==> config.mk <==
export PLATFORM = asap7
export DESIGN_NAME = datapath_control_sequencer
export DESIGN_NICKNAME = d
export VERILOG_FILES = /design/src/rtl/datapath_control_sequencer_pkg.sv /design/src/rtl/datapath_control_sequencer_branch_cond.sv /design/src/rtl/datapath_control_sequencer.sv
export SDC_FILE = /design/constraint.sdc
export NUM_CORES = 1
export LEC_CHECK = 0
export ABC_AREA = 1
export BUFFER_PORTS_ARGS = -buffer_cell BUFx2_ASAP7_75t_R
export CAP_MARGIN = 10
export CORE_ASPECT_RATIO = 1.1
export CORE_UTILIZATION = 45
export CORNER = TC
export DETAILED_ROUTE_END_ITERATION = 10
export HOLD_SLACK_MARGIN = 5.0
export PLACE_DENSITY_LB_ADDON = 0.2
export SYNTH_ARGS = -nofsm -noshare
export SYNTH_HDL_FRONTEND = slang
export SYNTH_HIERARCHICAL = 1
export SYNTH_MINIMUM_KEEP_SIZE = 0
export SYNTH_SLANG_ARGS = --single-unit
==> constraint.sdc <==
# times in ps, capacitances in fF
create_clock -name clock -period 261 [get_ports clock]
set_input_delay 26.1 -clock clock [delete_from_list [all_inputs] [get_ports clock]]
set_output_delay 26.1 -clock clock [all_outputs]
set_load 2 [all_outputs]
==> src/rtl/datapath_control_sequencer_pkg.sv <==
// Shared encodings for the datapath control sequencer: FSM states, instruction
// classes, branch condition codes, status flag positions and instruction field positions.
package datapath_control_sequencer_pkg;

    localparam logic [2:0] S_IDLE   = 3'd0;
    localparam logic [2:0] S_FETCH  = 3'd1;
    localparam logic [2:0] S_DECODE = 3'd2;
    localparam logic [2:0] S_EXEC   = 3'd3;
    localparam logic [2:0] S_HALT   = 3'd4;

    typedef enum logic [2:0] {
        ST_IDLE   = S_IDLE,
        ST_FETCH  = S_FETCH,
        ST_DECODE = S_DECODE,
        ST_EXEC   = S_EXEC,
        ST_HALT   = S_HALT
    } seq_state_t;

    localparam logic [1:0] CLS_ALU_REG = 2'b00;
    localparam logic [1:0] CLS_ALU_IMM = 2'b01;
    localparam logic [1:0] CLS_BRANCH  = 2'b10;
    localparam logic [1:0] CLS_HALT    = 2'b11;

    localparam logic [2:0] COND_ALWAYS = 3'b000;
    localparam logic [2:0] COND_Z      = 3'b001;
    localparam logic [2:0] COND_NZ     = 3'b010;
    localparam logic [2:0] COND_N      = 3'b011;
    localparam logic [2:0] COND_NN     = 3'b100;
    localparam logic [2:0] COND_C      = 3'b101;
    localparam logic [2:0] COND_V      = 3'b110;
    localparam logic [2:0] COND_NEVER  = 3'b111;

    // Status vector is {V,C,N,Z}.
    localparam int FLAG_Z = 0;
    localparam int FLAG_N = 1;
    localparam int FLAG_C = 2;
    localparam int FLAG_V = 3;

    localparam int CLS_HI  = 31;
    localparam int CLS_LO  = 30;
    localparam int FS_HI   = 29;
    localparam int FS_LO   = 25;
    localparam int DA_HI   = 24;
    localparam int DA_LO   = 20;
    localparam int SA_HI   = 19;
    localparam int SA_LO   = 15;
    localparam int SB_HI   = 14;
    localparam int SB_LO   = 10;
    localparam int COND_HI = 29;
    localparam int COND_LO = 27;

endpackage

==> src/rtl/datapath_control_sequencer_branch_cond.sv <==
// Combinational branch condition evaluator: condition code plus latched
// status flags produce the branch-taken decision.
module seq_branch_cond
    import datapath_control_sequencer_pkg::*;
(
    input  logic [2:0] cond,
    input  logic [3:0] flags,
    output logic       taken
);

    always_comb begin
        taken = 1'b0;
        case (cond)
            COND_ALWAYS: taken = 1'b1;
            COND_Z:      taken = flags[FLAG_Z];
            COND_NZ:     taken = ~flags[FLAG_Z];
            COND_N:      taken = flags[FLAG_N];
            COND_NN:     taken = ~flags[FLAG_N];
            COND_C:      taken = flags[FLAG_C];
            COND_V:      taken = flags[FLAG_V];
            COND_NEVER:  taken = 1'b0;
            default:     taken = 1'b0;
        endcase
    end

endmodule

==> src/rtl/datapath_control_sequencer.sv <==
// Instruction fetch/decode sequencer driving the register-file/ALU datapath controls.
// Optional build macro SEQ_RETIRE_COUNT_EN adds the 32-bit retired-instruction counter.
module datapath_control_sequencer
    import datapath_control_sequencer_pkg::*;
#(
    parameter int ADDR_W = 8,
    parameter int IMM_W  = 15
) (
    input  logic              clock,
    input  logic              reset,
    input  logic              start,
    output logic              busy,
    output logic              done,
    output logic [ADDR_W-1:0] imem_addr,
    input  logic [31:0]       imem_data,
    input  logic [3:0]        status,
    output logic [4:0]        DA,
    output logic [4:0]        SA,
    output logic [4:0]        SB,
    output logic              W,
    output logic              BS,
    output logic [4:0]        FS,
    output logic [63:0]       K,
    output logic [ADDR_W-1:0] pc,
    output seq_state_t        fsm_state
`ifdef SEQ_RETIRE_COUNT_EN
    ,
    output logic [31:0]       retired
`endif
);

    seq_state_t        state_q, state_d;
    logic [ADDR_W-1:0] pc_q, pc_d;
    logic [31:0]       ir_q, ir_d;
    logic [3:0]        flags_q, flags_d;
    logic [1:0]        ir_cls;
    logic              taken;

    assign ir_cls = ir_q[CLS_HI:CLS_LO];

    seq_branch_cond u_branch_cond (
        .cond  (ir_q[COND_HI:COND_LO]),
        .flags (flags_q),
        .taken (taken)
    );

    always_ff @(posedge clock) begin
        if (reset) begin
            state_q <= ST_IDLE;
            pc_q    <= '0;
            ir_q    <= '0;
            flags_q <= '0;
        end else begin
            state_q <= state_d;
            pc_q    <= pc_d;
            ir_q    <= ir_d;
            flags_q <= flags_d;
        end
    end

    // Datapath controls are only non-zero while an ALU instruction executes.
    always_comb begin
        state_d = state_q;
        pc_d    = pc_q;
        ir_d    = ir_q;
        flags_d = flags_q;
        DA      = '0;
        SA      = '0;
        SB      = '0;
        W       = 1'b0;
        BS      = 1'b0;
        FS      = '0;
        K       = '0;
        case (state_q)
            ST_IDLE, ST_HALT: begin
                if (start) begin
                    state_d = ST_FETCH;
                    pc_d    = '0;
                end
            end
            ST_FETCH:  state_d = ST_DECODE;
            ST_DECODE: begin
                ir_d    = imem_data;
                state_d = ST_EXEC;
            end
            ST_EXEC: begin
                state_d = ST_FETCH;
                case (ir_cls)
                    CLS_ALU_REG, CLS_ALU_IMM: begin
                        FS = ir_q[FS_HI:FS_LO];
                        DA = ir_q[DA_HI:DA_LO];
                        SA = ir_q[SA_HI:SA_LO];
                        W  = 1'b1;
                        if (ir_cls == CLS_ALU_IMM) begin
                            BS = 1'b1;
                            K  = 64'(ir_q[IMM_W-1:0]);
                        end else begin
                            SB = ir_q[SB_HI:SB_LO];
                        end
                        flags_d = status;
                        pc_d    = pc_q + ADDR_W'(1);
                    end
                    CLS_BRANCH: begin
                        pc_d = taken ? ir_q[ADDR_W-1:0] : pc_q + ADDR_W'(1);
                    end
                    default: state_d = ST_HALT;
                endcase
            end
            default: state_d = ST_IDLE;
        endcase
    end

`ifdef SEQ_RETIRE_COUNT_EN
    logic [31:0] retired_q;

    always_ff @(posedge clock) begin
        if (reset) begin
            retired_q <= '0;
        end else if ((state_q == ST_IDLE || state_q == ST_HALT) && start) begin
            retired_q <= '0;
        end else if (state_q == ST_EXEC && ir_cls != CLS_HALT) begin
            retired_q <= retired_q + 32'd1;
        end
    end

    assign retired = retired_q;
`endif

    assign busy      = (state_q == ST_FETCH) || (state_q == ST_DECODE) || (state_q == ST_EXEC);
    assign done      = (state_q == ST_HALT);
    assign imem_addr = pc_q;
    assign pc        = pc_q;
    assign fsm_state = state_q;

endmodule

Word-level counts from Yosys, hierarchy flattened

Cells that the tools add are included.
Widths: inputs -> output; s select.

Bits in registers: 47
Bits in latches: 0
RAM bits: 0
ROM bits: 0
Bits of input ports: 39
Output and inout bits: 107
Word-level logic and storage cells: 58
Memories: 0

Add/sub/neg operators: 1
Multipliers: 0
Div/mod/pow operators: 0
Magnitude comparators: 0
Equality and inequality tests: 15
Shifts and indexed selects: 0
Muxes and demuxes: 25
Bitwise operators: 2
Reduce and logical (&&, ||, !) cells: 11

Operators with widths:

| operator            | count |
|---|---|
| $mux 15             | 3 |
| $mux 5              | 9 |
| $pmux 8 s2          | 2 |
| $mux 8              | 2 |
| $eq 3x3->1 const B  | 5 |
| $eq 3x2->1 const B  | 4 |
| $pmux 3 s4          | 1 |
| $add 8x1->8 const B | 1 |
| $pmux 1 s8          | 1 |
| $eq 3x1->1 const B  | 2 |
| $logic_not 3->1     | 2 |
| $mux 3              | 2 |
| $mux 1              | 5 |
| $reduce_or 2->1     | 2 |
| $ne 3x1->1 const B  | 1 |
| $reduce_and 3->1    | 1 |
| $reduce_or 3->1     | 1 |
| $eq 2x1->1 const B  | 1 |
| $eq 2x2->1 const B  | 1 |
| $logic_not 2->1     | 1 |
| $logic_or 1x1->1    | 2 |
| $ne 2x2->1 const B  | 1 |
| $not 1->1           | 2 |
| $reduce_and 2->1    | 1 |
| $reduce_bool 2->1   | 1 |

Logic depth before layout (Yosys ltp)

Gate-level depths: netlist (run 1).

Depth in word-level cells: 5
Gate-level depth with buffers: 11
Mapped depth without buffers: 11

Hierarchy

The synthesis (run 1) kept the hierarchy.

By module, submodules not included:

| module                     | times used | cells an instance | area each (um^2) | sequential area each (um^2) |
|---|---|---|---|---|
| datapath_control_sequencer | 1          | 367               | 43.128           | 13.705 |
| seq_branch_cond            | 1          | 15                | 1.458            | 0.000 |

Worst setup path before layout (run 1)

Ideal clock, no wire load.

Path type: register to register
Start: reg ir_q[27]
End: reg pc_q[5] (netlist: imem_addr[5])
Library setup time: 21.4 ps
Arrival time: 252.5 ps
Data required time: 239.6 ps
Setup slack: -12.9 ps
Cell stages (with the launch flop): 12
Path buffers: 1
Period minus slack after synthesis: 273.9 ps
Cells stage by stage: DFFHQNx1 -> INVx1 -> NAND2x1 -> NOR2x1 -> OAI21x1 -> NAND3x1 -> AND3x4 -> BUFx4f -> NAND2x1 -> AND2x2 -> OAI21x1 -> AOI21x1

Word-level cells in the longest chain between the ends: 5
Elaborated cells between the ends (all ways): 12
Those cells by class: eq/ne (7); mux (4); reduce/logical (1)

Ends and longest elaborated chain:

| element                            | line                                         | text |
|---|---|---|
| start, declared                    | datapath_control_sequencer.sv:34             | `logic [31:0] ir_q, ir_d;` |
| start signal, assigned             | datapath_control_sequencer.sv:56             | `ir_q <= ir_d;` |
| $eq 3x3->1 (tied with other cells) | datapath_control_sequencer_branch_cond.sv:13 | `case (cond)` |
| $pmux 1 s8 (*)                     | datapath_control_sequencer_branch_cond.sv:13 |  |
| net taken                          | datapath_control_sequencer.sv:37             | `logic taken;` |
| $mux 8 (*)                         | datapath_control_sequencer.sv:104            | `pc_d = taken ? ir_q[ADDR_W-1:0] : pc_q + ADDR_W'(1);` |
| $pmux 8 s2 (*)                     | datapath_control_sequencer.sv:88             | `case (ir_cls)` |
| $pmux 8 s2 (*)                     | datapath_control_sequencer.sv:74             | `case (state_q)` |
| end signal, assigned               | datapath_control_sequencer.sv:55             | `pc_q <= pc_d;` |
| end, declared                      | datapath_control_sequencer.sv:33             | `logic [ADDR_W-1:0] pc_q, pc_d;` |

Mark *: on every way through the listed nets, which the timed path passes. The rest lies on a longest branch.
A chain may end at the register's enable or synchronous reset.

Worst setup path in the final report (run 1)

Start: reg state_q[2] (netlist: fsm_state[2])
End: out FS[4]

Word-level cells in the longest chain between the ends: 2

Ends and longest elaborated chain:

| element                | line                             | text |
|---|---|---|
| start, declared        | datapath_control_sequencer.sv:32 | `seq_state_t state_q, state_d;` |
| start signal, assigned | datapath_control_sequencer.sv:54 | `state_q <= state_d;` |
| $eq 3x2->1             | datapath_control_sequencer.sv:74 |  |
| $mux 5                 | datapath_control_sequencer.sv:74 |  |
| end, declared          | datapath_control_sequencer.sv:22 | `output logic [4:0] FS,` |

No other way between the ends.

==> results of run 1 <==
==> through the flow <==
| step | instances | total power [mW] | hold slack, ps | setup TNS [ps] | util (%) |
|---|---|---|---|---|---|
| after floorplan | 430 | 0.496 | 36.9 | 0 | - |
| after detailed placement | 538 | 0.515 | 53.5 | -3.02 | 52.6 |
| after CTS | 574 | 0.634 | 7.16 | -1010 | 56.6 |
| final | 583 | 0.645 | 6.82 | -1093 | 58.3 |
| after global routing | 583 | 0.669 | 6.56 | -1630 | 58.3 |
| after global placement | 538 | 0.514 | 53.5 | 0 | 52.6 |
==> synthesized netlist by cell type (4+ instances only) <==
cell / number
NOR2x1_ASAP7_75t_R: 36
NOR2x2_ASAP7_75t_R: 4
INVx2_ASAP7_75t_R: 4
OA211x2_ASAP7_75t_R: 21
NAND2x1_ASAP7_75t_R: 18
AND2x2_ASAP7_75t_R: 18
AND2x4_ASAP7_75t_R: 11
AND3x4_ASAP7_75t_R: 6
AND3x1_ASAP7_75t_R: 18
DFFHQNx1_ASAP7_75t_R: 47
OA21x2_ASAP7_75t_R: 10
OAI21x1_ASAP7_75t_R: 12
INVx1_ASAP7_75t_R: 37
OR4x1_ASAP7_75t_R: 20
AO21x1_ASAP7_75t_R: 18
AOI21x1_ASAP7_75t_R: 9
BUFx2_ASAP7_75t_R: 71
==> power by group <==
group          internal (mW)  leakage (nW)  total (mW)  switching, mW
registers              0.259          10.4       0.278         0.0185
logic                  0.118          48.5       0.257          0.139
clock network         0.0431         0.784       0.110         0.0671
==> area by class of cell <==
class / count / area, sq um
clock buffers: 8 / 0.714
fillers: 572 / 40.4
inverters: 44 / 2.20
multi-input cells: 210 / 22.6
flip-flops and latches: 47 / 13.7
well taps: 76 / 2.22
tie cells: 49 / 2.14
repair buffers: 149 / 13.0
==> state kept, by name (all words and copies together) (netlist names) <==
signal,cells
flags_q,4
fsm_state,3
imem_addr,8
ir_q,32
==> repair_timing <==
action | CTS | global route
pin swaps | 7 | 2
hold buffers | 24 | 0
setup buffers | 5 | 8
endpoints found under the hold margin | 24 | 0
endpoints found under the setup margin | 44 | 57
gates cloned | 0 | 1
resized for setup | 41 | 22
==> metal layers <==
metal	up-vias	track usage (%)	routed length (um)
M2	1749	15.9	352
M7	-	0	0
M3	215	16.3	439
M5	0	4.09	86
M6	0	0	0
M4	103	3.22	73
M1	1382	-	-
==> kinds of logic (layout without fill, tap and decap cells) <==
kind of cell    Yosys count  after routing  share of synthesized area [%]
other cells               1             49                         0.0981
compound gates           72             72                           17.6
flops                    47             47                           30.7
buf+inv                 124            201                           19.4
simple gates            136            136                           31.5
xor+xnor                  2              2                          0.719
==> worst max-delay path, delay by kind of cell, from the launching register on <==
family | cells | cell delay [ps]
buf+inv | 3 | 69
simple gates | 4 | 75
flops | 1 | 65
==> how the worst max path moves through the flow <==
stage / from / to / slack, ps / depth (start not counted)
floorplan: ir_q[28] / imem_addr[1] / 1 / 10
detailed placement: ir_q[28] / imem_addr[1] / -3 / 11
finish: fsm_state[2] / FS[4] / -32 / 7
CTS: fsm_state[2] / FS[3] / -32 / 7
global route: fsm_state[2] / K[11] / -45 / 7
global placement: fsm_state[2] / K[5] / 5 / 7
==> run summary, run 1 <==
==============================================================================
Die X-Extent ....................................................      11.5 um
Final wirelength ................................................       952 um
Post-layout minimum cycle time ..................................       293 ps
CTS tree ........................................................         done
Drt via density .................................................         5.92
Ys flop type .................................................... DFFHQNx1_ASAP7_75t_R
Slowest cell delay on critical path .............................        65 ps
Worst slack at placement ........................................     -3.02 ps
Layout cell share with drive strength beyond 1 ..................        48.1%
Failing checks .................................................. setup timing
Final Hold Fails ................................................            0
Total power divided by cell area ................................ 11,400 mW/mm^2
Yosys warning count .............................................           33
Placement-stage cell area .......................................   51.0 sq um
Cts bufs inserted ...............................................            5
Remaining Overflow, GRT .........................................            0
Area grow syn2layout ............................................        26.8%
Worst clock skew ................................................      5.55 ps
First-iteration detailed-routing DRC count ......................          128
Required time of the critical path ..............................       235 ps
Max-cap check violation count ...................................            0
Area of the die .................................................    143 sq um
Synthesized area ................................................   44.6 sq um
Commonest non-fill, non-tap cell in the layout .................. BUFx2_ASAP7_75t_R
TritonCTS Sinks .................................................           47
Setup repair after global routing missed its margin .............          yes
H-tree depth ....................................................            2
Cell with the most instances on the worst path .................. NOR2x2_ASAP7_75t_R
Class of the most critical hold timing path .....................    in -> reg
Master of the slowest instance on the critical path ............. DFFHQNx1_ASAP7_75t_R
Unique masters post-synth .......................................           30
Final standard cell area without fillers ........................   56.5 sq um
Worst min-delay path startpoint .................................        reset
Clock Tree Buf Depth ............................................            2
Detailed-router iteration count before antenna repair ...........            4
Routed WL per cell ..............................................      1.63 um
Last weighted congestion value of the routability-driven placer .        0.544
Worst setup path category .......................................   reg -> out
Number of port buffers ..........................................           96
Worst ir drop on vdd ............................................      3310 uV
Core region area ................................................   97.0 sq um
Maximum number of pins on one net before global-route repair ....           25
Mean instance size in the synthesized netlist ...................  0.117 sq um
Depth of the worst register-to-register path ....................           10
Final critical-path setup slack .................................     -32.3 ps
Most area-hungry cell type in the Yosys netlist ................. DFFHQNx1_ASAP7_75t_R
Cell-by-cell trace of the critical path ......................... INVx2 > NOR2x2 > NAND2x2 > NOR2x2 > BUFx4f > AND2x2 > BUFx2
Post-synthesis cell count .......................................          382
Type of destination of the critical path ........................   output pin
Data arrival time of the critical path ..........................       267 ps
Peak fanout along the critical path .............................            8
Sequential share of the synthesized area ........................        30.7%
Final period utilization ........................................         112%
Post-synthesis register bit count ...............................           47
Worst R2R End ................................................... imem_addr[3]
Fmax ............................................................     3.41 GHz
Area share of the largest cell type after synthesis .............        30.7%
Total via count after detailed routing ..........................        3,449
Leakage power total .............................................      59.7 nW
Share of flip-flops with an asynchronous set or reset ...........           0%
Worst Max-Slew Pin Slew .........................................      71.4 ps
Clock-pin transition on the worst setup and hold timing paths ...        41 ps
GRT Resource Usage Total ........................................        8.06%
Final count of pins violating max slew ..........................            0
Kind of start point of the critical path ........................     register
Worst hold path cell count ......................................            4
Later-pin clock latency in the skew report ......................        57 ps
First-pass GRT wire length ......................................      1.52 mm
Cell types occupying the most area after synthesis .............. DFFHQNx1_ASAP7_75t_R, BUFx2_ASAP7_75t_R, NOR2x1_ASAP7_75t_R, OA211x2_ASAP7_75t_R, OR4x1_ASAP7_75t_R
NumNets Final ...................................................          545
Routed Antenna Nets .............................................            0
Number of design rule violations left after detail routing ......            0
Boundary Pins ...................................................          146
Status .......................................................... finished, violations left
R2R setup slack .................................................        -3 ps
Endpoint of the worst hold-timing path .......................... imem_addr[0]
Die Y-Extent ....................................................      12.4 um
Vias in the first global route ..................................        3,438
Root buffer cell ................................................ BUFx2_ASAP7_75t_R
Remaining max-slew budget at the tightest pin ...................        77.7%
Final Setup Violations ..........................................           42
Num rows ........................................................           38
Beginning of the worst register-to-register path ................     ir_q[27]
DPL Wire Length .................................................       704 um
Number of antenna diodes ........................................            0
Most frequent cells in the layout ............................... BUFx2_ASAP7_75t_R, TIELOx1_ASAP7_75t_R, DFFHQNx1_ASAP7_75t_R
Starting density of the core ....................................        46.0%
==============================================================================
Power figures use the tool's default switching activity.
==> run 2, diff against run 1 <==
--- a/config.mk
+++ b/config.mk
@@ -8,8 +8,10 @@
 export ABC_AREA = 1
 export BUFFER_PORTS_ARGS = -buffer_cell BUFx2_ASAP7_75t_R
 export CAP_MARGIN = 10
+export CELL_PAD_IN_SITES_DETAIL_PLACEMENT = 0
+export CELL_PAD_IN_SITES_GLOBAL_PLACEMENT = 2
 export CORE_ASPECT_RATIO = 1.1
-export CORE_UTILIZATION = 45
+export CORE_UTILIZATION = 26
 export CORNER = TC
 export DETAILED_ROUTE_END_ITERATION = 10
 export HOLD_SLACK_MARGIN = 5.0
==> run 2 against run 1 <==
  * The flow still finishes with violations (setup timing)
  * Worst hold slack hardly changed
  * Sequential cell count unchanged
  * Clock-buffer cell count unchanged
  * Critical path depth is the same
  * Combinational power is 2% lower
  * Total power increased by 7.3%
  * Maximum frequency shrank 1.0%
  * Critical endpoint is now K[9]
  * Largest power group unchanged
==> run summary, run 2 (synthesis gave the netlist of run 1 again) <==
==============================================================================
Master of the slowest instance on the critical path ............. DFFHQNx1_ASAP7_75t_R
Die Y-Extent ....................................................      15.7 um   +26%
Routed WL per cell ..............................................      1.82 um   +12%
Final critical-path setup slack .................................     -35.4 ps   -3.04 ps
Placement-stage cell area .......................................   52.1 sq um   +2.1%
Type of destination of the critical path ........................   output pin
Commonest non-fill, non-tap cell in the layout .................. BUFx2_ASAP7_75t_R
Kind of start point of the critical path ........................     register
Most frequent cells in the layout ............................... BUFx2_ASAP7_75t_R, TIELOx1_ASAP7_75t_R, BUFx3_ASAP7_75t_R
Final Setup Violations ..........................................           39   -7.1%
First-iteration detailed-routing DRC count ......................           28   -78%
Num rows ........................................................           50   +32%
Max reg flops ...................................................           32   unchanged
M2 layer wirelength in the final routing ........................       438 um   +24%
Cell-by-cell trace of the critical path ......................... INVx2 > NOR2x2 > NAND2x2 > NOR2x2 > BUFx4f > AND3x1 > BUFx2
Data arrival time of the critical path ..........................       270 ps   +3 ps
Detailed-router iteration count before antenna repair ...........            3   -1
Clock-pin transition on the worst setup and hold timing paths ...        27 ps   -13 ps
Failing checks .................................................. setup timing
Length of routed M3 wiring ......................................       488 um   +11%
NumNets Final ...................................................          545   unchanged
Clock Tree Buf Depth ............................................            2   unchanged
Last weighted congestion value of the routability-driven placer .        0.530   -2.6%
Maximum number of pins on one net before global-route repair ....           25   unchanged
Overall Power ...................................................     0.692 mW   +7.3%
Slowest cell delay on critical path .............................        63 ps   -2 ps
Class of the most critical hold timing path .....................    in -> reg
Number of design rule violations left after detail routing ......            0   unchanged
Cell with the most instances on the worst path .................. NOR2x2_ASAP7_75t_R
Vias in the first global route ..................................        3,387   -1.5%
Final period utilization ........................................         114%   +1.2 points
Worst Max-Slew Pin Slew .........................................      69.9 ps   -1.52 ps
DPL Wire Length .................................................       822 um   +17%
Storage element area ............................................   13.7 sq um   unchanged
CTS tree ........................................................         done
Layout cell share with drive strength beyond 1 ..................        47.5%   -0.59 points
# fillers .......................................................          872   +52%
M3 track demand over resource in global routing .................        11.4%   -4.9 points
Status .......................................................... finished, violations left
Post-placement cell count .......................................          567   +5.4%
Routed Antenna Nets .............................................            0   unchanged
Max-cap check violation count ...................................            0   unchanged
Area of the die .................................................    228 sq um   +59%
First-pass GRT wire length ......................................      1.70 mm   +11%
Peak fanout along the critical path .............................            5   -3
Core region area ................................................    168 sq um   +73%
Register with the highest flop count ............................         ir_q
Worst ir drop on vdd ............................................      3810 uV   +15%
Drt via density .................................................         5.63   -4.8%
Area used by multi-input combinational logic ....................   22.4 sq um   -0.78%
Remaining Overflow, GRT .........................................            0   unchanged
Number of port buffers ..........................................           96   unchanged
Total power divided by cell area ................................ 12,100 mW/mm^2   +6.0%
Fmax ............................................................     3.37 GHz   -1.0%
Starting density of the core ....................................        26.6%   -19 points
Final wirelength ................................................      1.11 mm   +16%
Final Hold Fails ................................................            0   unchanged
Total via count after detailed routing ..........................        3,420   -0.84%
H-tree depth ....................................................            2   unchanged
Highest-utilization routing layer at the global route stage .....           M2
Remaining max-slew budget at the tightest pin ...................        78.1%   +0.47 points
TritonCTS Sinks .................................................           47   unchanged
Setup repair after global routing missed its margin .............          yes
Number of antenna diodes ........................................            0   unchanged
Final count of pins violating max slew ..........................            0   unchanged
M4 layer wire length in the routed design .......................        91 um   +25%
Die X-Extent ....................................................      14.5 um   +26%
M4 track utilization from global routing ........................        2.62%   -0.60 points
Area grow syn2layout ............................................        28.4%
Later-pin clock latency in the skew report ......................        60 ps   +3 ps
GRT Resource Usage Total ........................................        5.93%   -2.1 points
Required time of the critical path ..............................       235 ps   about the same
Cts bufs inserted ...............................................            5   unchanged
Boundary Pins ...................................................          146   unchanged
Root buffer cell ................................................ BUFx4_ASAP7_75t_R
Post-layout minimum cycle time ..................................       296 ps   +3.04 ps
Leakage power total .............................................      60.0 nW   +0.51%
GRT M2 Usage ....................................................        12.3%   -3.7 points
Post-Layout Cell Count ..........................................          607   +4.1%
Worst clock skew ................................................      3.56 ps   -1.99 ps
Final standard cell area without fillers ........................   57.3 sq um   +1.3%
Worst setup path category .......................................   reg -> out
Worst slack at placement ........................................    -0.912 ps   +2.11 ps
==============================================================================
[run 2: worst max-delay path, delay by kind of cell, from the launching register on]
family | cells | cell delay, ps
flops | 1 | 63
buf+inv | 3 | 67
simple gates | 4 | 79
[run 2: path summary, 6_finish.rpt]
kind	depth (start not counted)	to	slack, ps	from
max reg2reg	11	imem_addr[1]	7	ir_q[29]
min reg2reg	2	imem_addr[1]	76	imem_addr[1]
max	7	K[9]	-35	fsm_state[2]
min	3	imem_addr[0]	7	reset
[run 2: per-stage QoR]
step	util [%]	setup TNS, ps	hold WS [ps]
after floorplan	-	0	36.9
after global placement	31.1	0	53.6
after detailed placement	31.1	-0.912	53.7
after CTS	34.0	-1306	5.92
after global routing	34.2	-1752	6.06
final	34.2	-1193	6.82
[run 2: routing by layer]
metal,part of all wire [%],up-vias
M7,0,-
M6,0,0
M5,7.9,0
M4,8.2,96
M3,44,191
M2,40,1751
M1,-,1382
[run 2: layout make-up]
class / count / area share [%]
multi-input combinational: 210 / 39.1
timing repair buffer: 149 / 22.3
clock buffer: 8 / 2.06
tie: 49 / 3.74
tap: 100 / 5.09
sequential: 47 / 23.9
inverter: 44 / 3.84
[run 2: power by group]
part | internal [mW] | switching, mW
combinational | 0.113 | 0.139
clock | 0.0868 | 0.0756
sequential | 0.260 | 0.0179
[run 2: repair_timing]
item	4_1_cts	5_1_grt
hold endpoints to repair	24	0
setup endpoints to repair	40	44
hold buffers	22	0
cloned	2	0
setup buffers	5	3
gates resized for setup	62	1
pin swaps	2	4
